## config.mk

```make
export PLATFORM = asap7
export DESIGN_NAME = hs_rx_sequencer
export DESIGN_NICKNAME = d
export VERILOG_FILES = /design/src/rtl/hs_rx_pkg.sv /design/src/rtl/hs_rx_trail_buf.sv /design/src/rtl/hs_rx_sequencer.sv
export SDC_FILE = /design/constraint.sdc
export NUM_CORES = 1
export LEC_CHECK = 0
export ABC_AREA = 1
export BUFFER_PORTS_ARGS = -buffer_cell BUFx2_ASAP7_75t_R
export CORE_ASPECT_RATIO = 0.7
export CORE_MARGIN = 3
export CORE_UTILIZATION = 25
export CORNER = WC
export DETAILED_ROUTE_END_ITERATION = 8
export GPL_ROUTABILITY_DRIVEN = 1
export PLACE_DENSITY = 0.47
export SLEW_MARGIN = 25
export SYNTH_ARGS = -nofsm -noshare
export SYNTH_HDL_FRONTEND = slang
export SYNTH_SLANG_ARGS = --single-unit
```

## constraint.sdc

```tcl
# times in ps, capacitances in fF
create_clock -name RxDDRClkHS -period 1290 [get_ports RxDDRClkHS]
set_input_delay 129 -clock RxDDRClkHS [delete_from_list [all_inputs] [get_ports RxDDRClkHS]]
set_output_delay 129 -clock RxDDRClkHS [all_outputs]
set_load 10 [all_outputs]
```

## src/rtl/hs_rx_pkg.sv

```systemverilog
// Shared types and constants for the HS receive sequencer.
// States, default sync byte, byte counter width and a saturating increment.
package hs_rx_pkg;

    typedef enum logic [2:0] {
        IDLE,
        SETTLE,
        HUNT,
        RECV,
        DRAIN,
        WAIT_LP
    } state_t;

    localparam logic [7:0] DEFAULT_SYNC_BYTE = 8'hB8;
    localparam int         BYTE_CNT_W        = 16;

    function automatic logic [BYTE_CNT_W-1:0] sat_inc(input logic [BYTE_CNT_W-1:0] value);
        return (&value) ? value : value + 1'b1;
    endfunction

endpackage

```

## src/rtl/hs_rx_trail_buf.sv

```systemverilog
// Fixed-depth byte delay line: a byte leaves only when DEPTH newer bytes have been pushed.
// Flush empties the line so the tail of a burst never emerges.
module hs_rx_trail_buf #(
    parameter int DEPTH = 2
) (
    input  logic       clk,
    input  logic       rst_n,
    input  logic       push,
    input  logic       flush,
    input  logic [7:0] din,
    output logic [7:0] dout,
    output logic       dout_valid
);

    localparam int CW = $clog2(DEPTH + 1);

    logic [CW-1:0] fill_reg;
    logic          full;

    assign full = (fill_reg == CW'(DEPTH));

    generate
        for (genvar gi = 0; gi < DEPTH; gi++) begin : g_stage
            logic [7:0] data_reg;
            if (gi == 0) begin : g_head
                always_ff @(posedge clk or negedge rst_n) begin
                    if (!rst_n)    data_reg <= 8'd0;
                    else if (push) data_reg <= din;
                end
            end else begin : g_tail
                always_ff @(posedge clk or negedge rst_n) begin
                    if (!rst_n)    data_reg <= 8'd0;
                    else if (push) data_reg <= g_stage[gi-1].data_reg;
                end
            end
        end
    endgenerate

    always_ff @(posedge clk or negedge rst_n) begin
        if (!rst_n)              fill_reg <= '0;
        else if (flush)          fill_reg <= '0;
        else if (push && !full)  fill_reg <= fill_reg + 1'b1;
    end

    // Oldest byte is only valid in the cycle it is pushed out by a newer one.
    assign dout       = g_stage[DEPTH-1].data_reg;
    assign dout_valid = push && full;

endmodule

```

## src/rtl/hs_rx_sequencer.sv

```systemverilog
// HS receive byte sequencer: settle, sync hunt, payload forwarding to the FIFO, SoT/EoT and errors.
// Define HS_RX_TRAIL_STRIP_EN to strip the last TRAIL_BYTES bytes of every burst.
module hs_rx_sequencer
    import hs_rx_pkg::*;
#(
    parameter int         SETTLE_CYCLES = 8,
    parameter logic [7:0] SYNC_BYTE     = DEFAULT_SYNC_BYTE,
    parameter int         SYNC_TIMEOUT  = 4,
    parameter int         TRAIL_BYTES   = 2
) (
    input  logic                  RxDDRClkHS,
    input  logic                  RST,
    input  logic                  HS_REQ,
    input  logic                  FLAG_DESERIALIZE,
    input  logic [7:0]            P_DATA,
    input  logic                  FIFO_FULL,
    input  logic                  CLR_ERR,
    output logic                  DESER_EN,
    output logic                  WR_EN,
    output logic [7:0]            WR_DATA,
    output logic                  SOT_DET,
    output logic                  EOT_DET,
    output logic                  SYNC_ERR,
    output logic                  OVF_ERR,
    output logic [BYTE_CNT_W-1:0] BYTE_CNT,
    output logic                  BUSY
);

    if (SETTLE_CYCLES < 1 || SETTLE_CYCLES > 255) begin : g_bad_settle
        $error("SETTLE_CYCLES must be 1..255");
    end
    if (SYNC_TIMEOUT < 1 || SYNC_TIMEOUT > 15) begin : g_bad_timeout
        $error("SYNC_TIMEOUT must be 1..15");
    end
    if (TRAIL_BYTES < 1 || TRAIL_BYTES > 4) begin : g_bad_trail
        $error("TRAIL_BYTES must be 1..4");
    end

    state_t                state_reg, state_next;
    logic [7:0]            settle_cnt_reg;
    logic [3:0]            hunt_cnt_reg;
    logic                  sync_match, hunt_timeout, settle_done;
    logic                  recv_byte, cand_valid, do_write, do_drop;
    logic [7:0]            cand_data;
    logic                  wr_en_reg, sot_reg, eot_reg, sync_err_reg, ovf_err_reg;
    logic [7:0]            wr_data_reg;
    logic [BYTE_CNT_W-1:0] byte_cnt_reg;

    assign sync_match   = FLAG_DESERIALIZE && (P_DATA == SYNC_BYTE);
    assign hunt_timeout = FLAG_DESERIALIZE && !sync_match &&
                          (({1'b0, hunt_cnt_reg} + 5'd1) == 5'(SYNC_TIMEOUT));
    assign settle_done  = (settle_cnt_reg == 8'd0);
    assign recv_byte    = (state_reg == RECV) && FLAG_DESERIALIZE;

`ifdef HS_RX_TRAIL_STRIP_EN
    hs_rx_trail_buf #(
        .DEPTH (TRAIL_BYTES)
    ) u_trail_buf (
        .clk        (RxDDRClkHS),
        .rst_n      (RST),
        .push       (recv_byte),
        .flush      (state_reg != RECV),
        .din        (P_DATA),
        .dout       (cand_data),
        .dout_valid (cand_valid)
    );
`else
    assign cand_valid = recv_byte;
    assign cand_data  = P_DATA;
`endif

    // Fullness is judged where the byte would leave towards the FIFO.
    assign do_write = cand_valid && !FIFO_FULL;
    assign do_drop  = cand_valid && FIFO_FULL;

    always_ff @(posedge RxDDRClkHS or negedge RST) begin
        if (!RST) state_reg <= IDLE;
        else      state_reg <= state_next;
    end

    always_comb begin
        state_next = state_reg;
        case (state_reg)
            IDLE:    if (HS_REQ) state_next = SETTLE;
            SETTLE:  if (!HS_REQ) state_next = IDLE;
                     else if (settle_done) state_next = HUNT;
            HUNT:    if (!HS_REQ) state_next = IDLE;
                     else if (sync_match) state_next = RECV;
                     else if (hunt_timeout) state_next = WAIT_LP;
            RECV:    if (!HS_REQ) state_next = DRAIN;
            DRAIN:   state_next = IDLE;
            WAIT_LP: if (!HS_REQ) state_next = IDLE;
            default: state_next = IDLE;
        endcase
    end

    always_comb begin
        DESER_EN = 1'b0;
        BUSY     = (state_reg != IDLE);
        case (state_reg)
            HUNT, RECV: DESER_EN = 1'b1;
            default:    DESER_EN = 1'b0;
        endcase
    end

    // Counters are preloaded in IDLE so SETTLE and HUNT always start fresh.
    always_ff @(posedge RxDDRClkHS or negedge RST) begin
        if (!RST) begin
            settle_cnt_reg <= 8'd0;
            hunt_cnt_reg   <= 4'd0;
        end else begin
            if (state_reg == IDLE) begin
                settle_cnt_reg <= 8'(SETTLE_CYCLES);
                hunt_cnt_reg   <= 4'd0;
            end else begin
                if (state_reg == SETTLE && !settle_done)
                    settle_cnt_reg <= settle_cnt_reg - 8'd1;
                if (state_reg == HUNT && HS_REQ && FLAG_DESERIALIZE && !sync_match)
                    hunt_cnt_reg <= hunt_cnt_reg + 4'd1;
            end
        end
    end

    always_ff @(posedge RxDDRClkHS or negedge RST) begin
        if (!RST) begin
            wr_en_reg    <= 1'b0;
            wr_data_reg  <= 8'd0;
            sot_reg      <= 1'b0;
            eot_reg      <= 1'b0;
            sync_err_reg <= 1'b0;
            ovf_err_reg  <= 1'b0;
            byte_cnt_reg <= '0;
        end else begin
            wr_en_reg <= do_write;
            if (do_write) wr_data_reg <= cand_data;
            sot_reg <= (state_reg == HUNT) && (state_next == RECV);
            eot_reg <= (state_reg == DRAIN);

            if ((state_reg == HUNT) && (state_next == RECV))
                byte_cnt_reg <= '0;
            else if (do_write)
                byte_cnt_reg <= sat_inc(byte_cnt_reg);

            // A fresh error outranks a simultaneous clear.
            if ((state_reg == HUNT) && (state_next == WAIT_LP)) sync_err_reg <= 1'b1;
            else if (CLR_ERR)                                   sync_err_reg <= 1'b0;

            if (do_drop)      ovf_err_reg <= 1'b1;
            else if (CLR_ERR) ovf_err_reg <= 1'b0;
        end
    end

    assign WR_EN    = wr_en_reg;
    assign WR_DATA  = wr_data_reg;
    assign SOT_DET  = sot_reg;
    assign EOT_DET  = eot_reg;
    assign SYNC_ERR = sync_err_reg;
    assign OVF_ERR  = ovf_err_reg;
    assign BYTE_CNT = byte_cnt_reg;

endmodule
```

==> results.md, run 1 <==
* CP endpoint: BUSY
* Hold buffer count at cts at 0
* Crit path cell chain: AND3x1 > INVx1 > BUFx2
* Initial Util at 26.3%
* Fill count at 720
* Uppermost layer routed: M5
* Hold Path Class: in -> async
* IO Pins at 45
* Die ar. at 332 µm²
* # H-tree levels at 2
* Peak supply drop at 0.770 mV
* CP arrival at 427 ps
* Largest net degree at the start of global routing at 26
* Outcome: complete, no violations
* Max-slew violations at 0
* Grt total ovfl at 0
* Worst setup path startpoint: state_reg[1]
* Die W at slightly above 20 µm
* Post-synth ARST share at 100%
* Synth warn at 1
* Mapped Area at about 37 µm²
* Clk buf depth at 2
* Post-route clock skew at about 6.2 ps
* Chip height at 16.2 µm
* Synthesized flop and latch total at 44
* RD Place Congestion at 0.501
* Layout area overhead at 21.0%
* Max Cap Violations at 0
* CTS tree: built
* Tot GR Track Use at approximately 2.9%
* Clock latency at the later pin of the worst-skew pair at 84 ps
* Drt wl/cell at 1.78 µm
* Slowest CP cell: DFFASRHQNx1
* Multi-input gate area at 17.3 µm²
* Final cell count without fillers at 426
* Post-synthesis sequential area ratio at 45.1%
* Largest cells by area after synthesis: DFFASRHQNx1 (45%), NAND2x1 (6.6%), XOR2x2 (6.1%)
* R2r endpoint: BYTE_CNT[11]
* First-pass GRT wire length at 1.22 mm
* Row count at 36
* Number of nets with antenna violations after routing at 0
* CTS clock-pin slew for the worst setup and hold paths at 40 ps
* Syn Inst Count at 261
* Worst Path Required at 1161 ps
* Total inserted antenna cells at 0
* Detailed Place HPWL at 617 µm
* Number of distinct library cells after synthesis at 29
* Period utilisation layout at 43.1%
* Crit Path Class: reg -> out
* Placed Cells incl. Taps at 416
* Crit-path max FO at 11
* Detail Route M3 WL at 318 µm
* PD cells at 2990 nW/µm²
* Share of cells above drive strength 1 at approximately 29%
* Mean Syn Cell Area at 0.142 µm²
* Yosys top cell area share at between 40% and 50%
* Net count, final at 367
* Worst path bufs/invs at 2
* Initial drt markers at 40
* Via count at 2347
* Largest register FFs at 16
* CP peak stage delay at 125 ps
* Synth area leader: DFFASRHQNx1
* DR vias/cell at 5.51
* Crit Reg-Reg Startpoint: BYTE_CNT[0]
* M2 wire length at 334 µm
* Slew at the pin with the worst max-slew slack at 179 ps
* Rel. slew slack at 43.9%
* Drc violations at 0
* Placeable core area at 141 µm²
* CTS Buf Count at 5
* CTS resizes at 0
* Fin crit period at ~560 ps
* M4 wire length at 65 µm
* Setup crit end kind: output port
* Fmax at 1800 MHz
* Final Hold Vio Count at 0
* Final Routed Wirelength at 758 µm
* Storage element area at 16.7 µm²
* # clock sinks at 44
* WP depth at 3
* R2R setup slack at 775 ps
* Worst R2R Path Depth at 10
* Worst Setup Start Kind: register
* Vias in the first global route at about 2300
* Post-synth top flop: DFFASRHQNx1
* CP top delay family: buffers and inverters
* IO buf count at 44
* CTS root buf: BUFx4
* Detailed Routing Iterations Pass 1 at 2
* Postcts setup bufs at 0
* Endpoints failing setup at 0
* Leak pwr at 444 nW
* TNS Setup at 0 ps
* RSZ-0062 raised after global routing: false
-- worst register-to-register path, stage by stage, from the launching register on --
cell and delay, ps:
DFFASRHQNx1 132, NOR2x2 48, NAND3x2 49, NOR3x2 41, NAND3x2 40, INVx1 23, AOI21x1 38, BUFx6f 46
BUFx4f 38, NAND2x1 21, OAI21x1 13
-- placed cells by master, fill, tap and decap left out, types with 5 or more instances in the layout --
cell type	Yosys	routed
AO21x1	17	17
OAI21x1	18	18
XOR2x2	14	14
AND2x2	15	15
INVx1	46	46
TIEHIx1	1	44
DFFASRHQNx1	44	44
AOI21x1	10	10
BUFx4	0	5
NAND2x1	28	28
BUFx2	3	45
NOR2x1	21	21
AND3x1	14	14
-- logic make-up (layout without fill, tap and decap cells) --
logic type,after synthesis,count (layout),synth area share [%]
AOI/OAI and AO/OA,50,50,14.4
xor gates and xnor gates,14,14,6.07
buffers and inverters,56,106,8.08
DFF,44,44,45.1
other,1,44,0.118
and+or+nand+nor,96,96,26.3
-- cell usage after synthesis (all sizes together) (5+ instances only) --
cell and number:
INV 51, AND3 14, NAND2 30, NOR2 23, AOI21 10, NAND3 6
DFFASRHQN 44, OAI21 18, BUF 5, AO21 17, XOR2 14, AND2 15
-- area by class of cell --
cell class / instances / share of cell area [%]
tie: 44 / 4.30
tap: 72 / 4.69
multi-input combinational: 160 / 38.6
timing repair buffer: 47 / 7.92
inverter: 51 / 5.28
sequential: 44 / 37.3
clock buffer: 6 / 1.53
clock inverter: 2 / 0.391
-- report_power, final --
part	switching, mW	leakage [nW]	internal [mW]
clock network	0.0108	14.4	0.00820
registers	0.00575	102	0.0313
logic	0.0458	329	0.0315
total	0.0623	444	0.0709
-- routing by layer --
layer | up-vias | track usage (%)
M1 | 943 | -
M2 | 1282 | 6.58
M3 | 91 | 4.95
M4 | 31 | 1.41
M5 | 0 | 1.06
M6 | 0 | 0
M7 | - | 0
-- how the worst min path moves through the flow --
stage	endpoint	cells past startpoint
floorplan	BYTE_CNT[12]	1
global placement	BYTE_CNT[12]	1
detailed placement	BYTE_CNT[12]	1
CTS	SOT_DET	1
global route	WR_DATA[6]	1
finish	WR_DATA[6]	1
-- per-stage QoR --
stage                     area, µm²  power, mW  util (%)  hold WS [ps]  worst slack [ps]
final                          44.7      0.134      31.8          57.5               734
after global routing           44.7      0.140      31.8          57.8               714
after CTS                      44.5      0.136      31.6          57.2               727
after detailed placement       43.6      0.117      31.0          82.5               754
after global placement         43.6      0.117      31.0          82.5               756
after floorplan                38.9      0.106         -          79.2               804
Power figures use the tool's default switching activity.
==> inputs of run 2 (changes only) <==
--- a/config.mk
+++ b/config.mk
@@ -5,7 +5,7 @@
 export SDC_FILE = /design/constraint.sdc
 export NUM_CORES = 1
 export LEC_CHECK = 0
-export ABC_AREA = 1
+export ABC_AREA = 0
 export BUFFER_PORTS_ARGS = -buffer_cell BUFx2_ASAP7_75t_R
 export CORE_ASPECT_RATIO = 0.7
 export CORE_MARGIN = 3
@@ -13,7 +13,7 @@
 export CORNER = WC
 export DETAILED_ROUTE_END_ITERATION = 8
 export GPL_ROUTABILITY_DRIVEN = 1
-export PLACE_DENSITY = 0.47
+export PLACE_DENSITY = 0.48
 export SLEW_MARGIN = 25
 export SYNTH_ARGS = -nofsm -noshare
 export SYNTH_HDL_FRONTEND = slang
==> constraint.sdc (replaced) <==
# times in ps, capacitances in fF
create_clock -name RxDDRClkHS -period 450 [get_ports RxDDRClkHS]
set_input_delay 45 -clock RxDDRClkHS [delete_from_list [all_inputs] [get_ports RxDDRClkHS]]
set_output_delay 45 -clock RxDDRClkHS [all_outputs]
set_load 10 [all_outputs]
==> results.md, run 2 <==
* Worst Setup Start Kind: register
* Final cell count without fillers at 456 (+7.0%)
* Hold Path Class: in -> async
* Worst R2R Path Depth at 7 (-3)
* # H-tree levels at 2 (unchanged)
* Via count at 2718 (+16%)
* Layout area overhead at 26.6%
* RD Place Congestion at 0.516 (+2.9%)
* Synth area leader: DFFASRHQNx1
* CTS tree: built
* Switching share of power at 48.3% (+1.7 points)
* Synthesized flop and latch total at 44 (unchanged)
* Max Cap Violations at 0 (unchanged)
* Internal at 0.205 mW (+190%)
* Slowest CP cell: DFFASRHQNx1
* Net count, final at 397 (+8.2%)
* Largest register FFs at 16 (unchanged)
* Worst Path Required at 506 ps (-655 ps)
* Worst hold slack at 1.21 ps (-56.3 ps)
* Rel. slew slack at 48.6% (+4.7 points)
* Outcome: complete, no violations
* Fmax at 2320 MHz
* Drc violations at 0 (unchanged)
* Number of distinct library cells after synthesis at 36 (+24%)
* Initial drt markers at 38 (-5.0%)
* IO buf count at 44 (unchanged)
* Share of cells above drive strength 1 at 40.4% (+12 points)
* DR vias/cell at 5.96 (+8.2%)
* Crit Reg-Reg Startpoint: state_reg[2]
* Grt total ovfl at 0 (unchanged)
* Placeable core area at 141 µm² (unchanged)
* Endpoints failing setup at 0 (unchanged)
* Final Hold Vio Count at 0 (unchanged)
* Detailed Place HPWL at 707 µm (+15%)
* Setup ws final at 18.9 ps (-715 ps)
* Fin crit period at 431 ps
* # clock sinks at 44 (unchanged)
* Largest net degree at the start of global routing at 25 (-3.8%)
* Total power at 0.397 mW (+200%)
* Count leader, synth: DFFASRHQNx1
* TNS Setup at 0 ps (unchanged)
* Number of nets with antenna violations after routing at 0 (unchanged)
* Synth top cells by count: DFFASRHQNx1 (44), INVx1 (41), AND2x2 (20)
* Post-synthesis sequential area ratio at 45.1% (+0.053 points)
* Vias in the first global route at 2434 (+5.1%)
* Gate power share at 58.1% (about the same)
* Leak pwr at 487 nW (+9.6%)
* Commonest non-fill, non-tap cells in the layout: BUFx2 (81), DFFASRHQNx1 (44), TIEHIx1 (44)
* Setup crit end kind: register
* Chip height at 16.2 µm (about the same)
* R2r endpoint: WR_DATA[7]
* Max-slew violations at 0 (unchanged)
* Post-synth ARST share at 100% (unchanged)
* Initial Util at 26.3% (-0.031 points)
* Commonest non-fill, non-tap cell in the layout: BUFx2
* Clock latency at the later pin of the worst-skew pair at 84 ps (about the same)
* Die ar. at 332 µm² (about the same)
* Crit path cell chain: INVx5 > OR5x1 > BUFx4f > INVx2 > BUFx2 > AND2x2 > AO21x1
* PD cells at 8490 nW/µm² (+180%)
* Post-synth top flop: DFFASRHQNx1
* Largest cells by area after synthesis: DFFASRHQNx1 (45%), INVx1 (4.9%), AND2x2 (4.7%)
* CP arrival at 487 ps (+60 ps)
* Syn Inst Count at 261 (unchanged)
* Final Routed Wirelength at 878 µm (+16%)
* IO Pins at 45 (unchanged)
* Setup WS pre-CTS at 4.94 ps (-749 ps)
* Yosys top cell area share at 45.1% (+0.053 points)
* CTS root buf: BUFx4
* Synth warn at 1 (unchanged)
* CP peak stage delay at 112 ps (-13 ps)
* Slew at the pin with the worst max-slew slack at 164 ps (-15.0 ps)
* Mean Syn Cell Area at 0.142 µm² (-0.12%)
* Psw at 0.192 mW (+210%)
* Peak supply drop at 2.89 mV (+270%)
* First-pass GRT wire length at 1.35 mm (+11%)
* Sequential Power Share at 28.5% (+0.7 points)
* Drt wl/cell at 1.93 µm (+8.2%)
* Die W at 20.5 µm (about the same)
* Detailed Routing Iterations Pass 1 at 4 (+2)
* CTS Buf Count at 5 (unchanged)
* Clock group share of total power at 13.4% (-0.8 points)
* RSZ-0062 raised after global routing: false
* Post-route clock skew at 6.47 ps (+0.244 ps)
* Row count at 36 (unchanged)
* Period utilisation layout at between 90% and 100%
* Total inserted antenna cells at 0 (unchanged)
* CTS clock-pin slew for the worst setup and hold paths at 38 ps (-2 ps)
* R2R setup slack at 19 ps (-756 ps)
* Mapped Area at 36.9 µm² (-0.12%)
* Crit Path Class: reg -> reg
* Crit-path max FO at 12 (+1)
* Placed Cells incl. Taps at 442 (+6.3%)
* Clk buf depth at 2 (unchanged)
* Tot GR Track Use at 3.16% (+0.30 points)
## run 2: changes by cell type after synthesis, moves of 6 or more
cell / before / now
XOR2x2: 14 / 2
AOI21x1: 10 / 1
OA21x2: 3 / 11
OR3x1: 1 / 13
XNOR2x2: 0 / 7
OAI21x1: 18 / 6
NAND2x1: 28 / 11
NOR2x1: 21 / 15
OR4x1: 0 / 7
## run 2: repair_timing
item,in CTS,in global routing
setup endpoints to repair,1,12
setup buffers,0,2
hold buffers,4,0
hold endpoints to repair,26,0
pin swaps,0,1
gates resized for setup,1,2
## run 2: logic make-up after synthesis
kind of cell,after synthesis,synth area share [%]
flops,44,45.1
other cells,1,0.118
simple gates,105,27.0
buf+inv,56,8.92
compound gates,46,14.9
xor+xnor,9,3.91
## run 2: critical path, delay by kind of cell (launching register included)
kind	cells	cell delay [ps]
simple gates	2	136
compound gates	1	22
buf+inv	4	133
flops	1	112
## run 2: layout make-up
type	count	area, µm²
clock buffer	7	0.758
clock inverter	1	0.0875
fill	704	93.9
inverter	44	2.01
multi-input combinational	160	16.9
sequential	44	16.7
tap	72	2.10
tie	44	1.92
timing repair buffer	84	6.27
## run 2: worst max-delay path by stage
stage | from | to | cells past startpoint
floorplan | state_reg[2] | BYTE_CNT[11] | 9
global placement | state_reg[2] | BYTE_CNT[7] | 7
detailed placement | state_reg[2] | WR_DATA[3] | 7
CTS | state_reg[2] | WR_DATA[7] | 7
global route | settle_cnt_reg[7] | BYTE_CNT[13] | 6
finish | state_reg[2] | WR_DATA[7] | 7
## run 2: per-layer routing
layer	vias up	track usage [%]	routed length, µm
M1	1074	-	-
M2	1508	8.51	447
M3	116	4.59	321
M4	20	1.74	86
M5	0	0.704	23
M6	0	0	0
M7	-	0	0
## run 2: per-stage QoR
step	util (%)	area, µm²
2_1_floorplan	-	38.9
3_3_place_gp	32.3	45.4
3_5_place_dp	32.3	45.4
4_1_cts	33.1	46.6
5_1_grt	33.3	46.8
6_report	33.3	46.8
## run 2: power groups by stage
stage / clock, mW / combinational (mW) / sequential [mW]
2_1_floorplan: 0 / 0.168 / 0.125
3_3_place_gp: 0 / 0.232 / 0.116
3_5_place_dp: 0 / 0.232 / 0.116
4_1_cts: 0.0549 / 0.234 / 0.113
5_1_grt: 0.0578 / 0.243 / 0.115
6_report: 0.0534 / 0.231 / 0.113
==> inputs of run 3 (changes only) <==
--- a/config.mk
+++ b/config.mk
@@ -13,7 +13,7 @@
 export CORNER = WC
 export DETAILED_ROUTE_END_ITERATION = 8
 export GPL_ROUTABILITY_DRIVEN = 1
-export PLACE_DENSITY = 0.48
+export PLACE_DENSITY = 0.47
 export SLEW_MARGIN = 25
 export SYNTH_ARGS = -nofsm -noshare
 export SYNTH_HDL_FRONTEND = slang
==> constraint.sdc (replaced) <==
# times in ps, capacitances in fF
create_clock -name RxDDRClkHS -period 500 [get_ports RxDDRClkHS]
set_input_delay 50 -clock RxDDRClkHS [delete_from_list [all_inputs] [get_ports RxDDRClkHS]]
set_output_delay 50 -clock RxDDRClkHS [all_outputs]
set_load 10 [all_outputs]
==> results.md, run 3 (same netlist as run 2, synthesis figures left out) <==
* Drt wl/cell at 1.99 µm (+3.5%)
* Detailed Place HPWL at 712 µm (+0.74%)
* CP top delay family: buffers and inverters
* Internal at 0.181 mW (-12%)
* Hold Path Class: in -> reg
* Max Cap Violations at 0 (unchanged)
* IO buf count at 44 (unchanged)
* Largest register FFs at 16 (unchanged)
* Gate power share at 56.6% (-1.5 points)
* First-pass GRT wire length at 1.34 mm (-1.0%)
* Grt total ovfl at 0 (unchanged)
* Leak pwr at 462 nW (-5.2%)
* Crit-path max FO at 7 (-5)
* Peak supply drop at 1.75 mV (-39%)
* Max-slew violations at 0 (unchanged)
* Total inserted antenna cells at 0 (unchanged)
* TNS Setup at 0 ps (unchanged)
* Final cell count without fillers at 443 (-2.9%)
* Row count at 36 (unchanged)
* CP arrival at 406 ps (-81 ps)
* Commonest non-fill, non-tap cells in the layout: BUFx2 (71), DFFASRHQNx1 (44), TIEHIx1 (44)
* Vias in the first global route at 2376 (-2.4%)
* # H-tree levels at 2 (unchanged)
* Psw at 0.170 mW (-11%)
* CTS clock-pin slew for the worst setup and hold paths at 36 ps (-2 ps)
* Fmax at 2190 MHz
* Rel. slew slack at 51.5% (+2.9 points)
* RD Place Congestion at 0.551 (+6.9%)
* Crit path cell chain: BUFx2 > AND3x1 > INVx1 > BUFx2
* Most used cell, CP: BUFx2
* Layout area overhead at 23.6%
* Chip height at 16.2 µm (unchanged)
* RSZ-0062 raised after global routing: false
* Crit Path Class: reg -> out
* Initial drt markers at 40 (+5.3%)
* Net count, final at 384 (-3.3%)
* Fin crit period at 456 ps
* CTS Buf Count at 5 (unchanged)
* # clock sinks at 44 (unchanged)
* Drc violations at 0 (unchanged)
* Slowest CP cell: DFFASRHQNx1
* CTS tree: built
* Largest net degree at the start of global routing at 33 (+32%)
* Placed Cells incl. Taps at 431 (-2.5%)
* Final Hold Vio Count at 0 (unchanged)
* Setup crit end kind: output port
* Outcome: complete, no violations
* Slew at the pin with the worst max-slew slack at 155 ps (-9.29 ps)
* Detail Route M3 WL at 310 µm (-3.4%)
* Placeable core area at 141 µm² (unchanged)
* Share of cells above drive strength 1 at 38.0% (-2.4 points)
* Final Routed Wirelength at 883 µm (+0.57%)
* Sequential Power Share at 29.9% (+1.4 points)
* Worst hold slack at 7.26 ps (+6.06 ps)
* Clock latency at the later pin of the worst-skew pair at 83 ps (about the same)
* CP peak stage delay at 111 ps (about the same)
* IO Pins at 45 (unchanged)
* Post-route clock skew at 6.54 ps (+0.0649 ps)
* Commonest non-fill, non-tap cell in the layout: BUFx2
* DR vias/cell at 6.09 (+2.2%)
* Worst Path Required at 450 ps (-56 ps)
* CTS root buf: BUFx4
* Worst path bufs/invs at 3 (-1)
* M4 wire length at 92 µm (+7.0%)
* Die W at 20.5 µm (unchanged)
* Clk buf depth at 2 (unchanged)
* Die ar. at 332 µm² (unchanged)
* M2 wire length at 460 µm (+2.9%)
* Worst Setup Start Kind: register
* Via count at 2698 (-0.74%)
* CTS resizes at 0 (-1)
* Endpoints failing setup at 0 (unchanged)
* Detailed Routing Iterations Pass 1 at 4 (unchanged)
* Tot GR Track Use at 3.19% (+0.034 points)
* Initial Util at 26.3% (unchanged)
* Switching share of power at 48.4% (+0.056 points)
* PD cells at 7690 nW/µm² (-9.5%)
* Number of nets with antenna violations after routing at 0 (unchanged)
* Clock group share of total power at 13.5% (about the same)
* Period utilisation layout at between 90 and 100%
## run 3: cell count changes in the layout (fill, tap and decap cells not counted)
cell    change
AND3x1      +1
AND3x2      -1
BUFx2      -10
BUFx4f      -1
BUFx6f      -1
INVx4       -1
## run 3: what timing repair did
| item | in CTS | in global routing |
|---|---|---|
| hold buffers | 3 | 1 |
| endpoints found under the hold margin | 14 | 1 |
| setup buffers | 0 | 0 |
## run 3: worst paths after layout
| kind | startpoint | to | slack, ps | cells past startpoint |
|---|---|---|---|---|
| hold reg to reg | settle_cnt_reg[7] | settle_cnt_reg[7] | 89 | 1 |
| min in group asynchronous | RST | BYTE_CNT[10] | 16 | 3 |
| setup / recovery | state_reg[2] | BUSY | 44 | 4 |
| max in group asynchronous | RST | WR_DATA[1] | 421 | 3 |
| setup reg to reg | state_reg[1] | BYTE_CNT[7] | 47 | 5 |
| hold / removal | FIFO_FULL | OVF_ERR | 7 | 2 |
## run 3: layout make-up
type | count | area (µm²)
Fill cell | 727 | 95.0
Timing Repair Buffer | 71 | 5.21
Multi-Input combinational cell | 160 | 16.9
Inverter | 44 | 2.01
Clock buffer | 8 | 0.831
Sequential cell | 44 | 16.7
Tap cell | 72 | 2.10
Tie cell | 44 | 1.92
## run 3: through the flow
stage	setup slack, ps	utilization [%]	area (µm²)	total power [mW]
floorplan	39.0	-	38.8	0.264
global placement	57.6	31.7	44.6	0.308
detailed placement	49.1	31.7	44.6	0.308
CTS	36.4	32.4	45.6	0.356
global route	23.7	32.5	45.7	0.367
finish	43.7	32.5	45.7	0.351
## run 3: worst reg2reg max path, stage delays in order (launching register included)
cell	delay [ps]
DFFASRHQNx1	132
OR5x1	116
BUFx2	71
OAI21x1	26
OA31x2	43
OA31x2	39
## run 3: power by group through the flow
stage	sequential (mW)	combinational, mW	clock, mW
floorplan	0.112	0.151	0
global placement	0.107	0.201	0
detailed placement	0.107	0.201	0
CTS	0.105	0.202	0.0493
global route	0.106	0.209	0.0520
finish	0.105	0.199	0.0475
## run 3: metal layers
| metal | up-vias | part of all wire (%) | GRT usage, % |
|---|---|---|---|
| M7 | - | 0 | 0 |
| M5 | 0 | 2.3 | 0.657 |
| M4 | 23 | 10 | 1.73 |
| M6 | 0 | 0 | 0 |
| M1 | 1048 | - | - |
| M3 | 145 | 35 | 4.47 |
| M2 | 1482 | 52 | 8.86 |
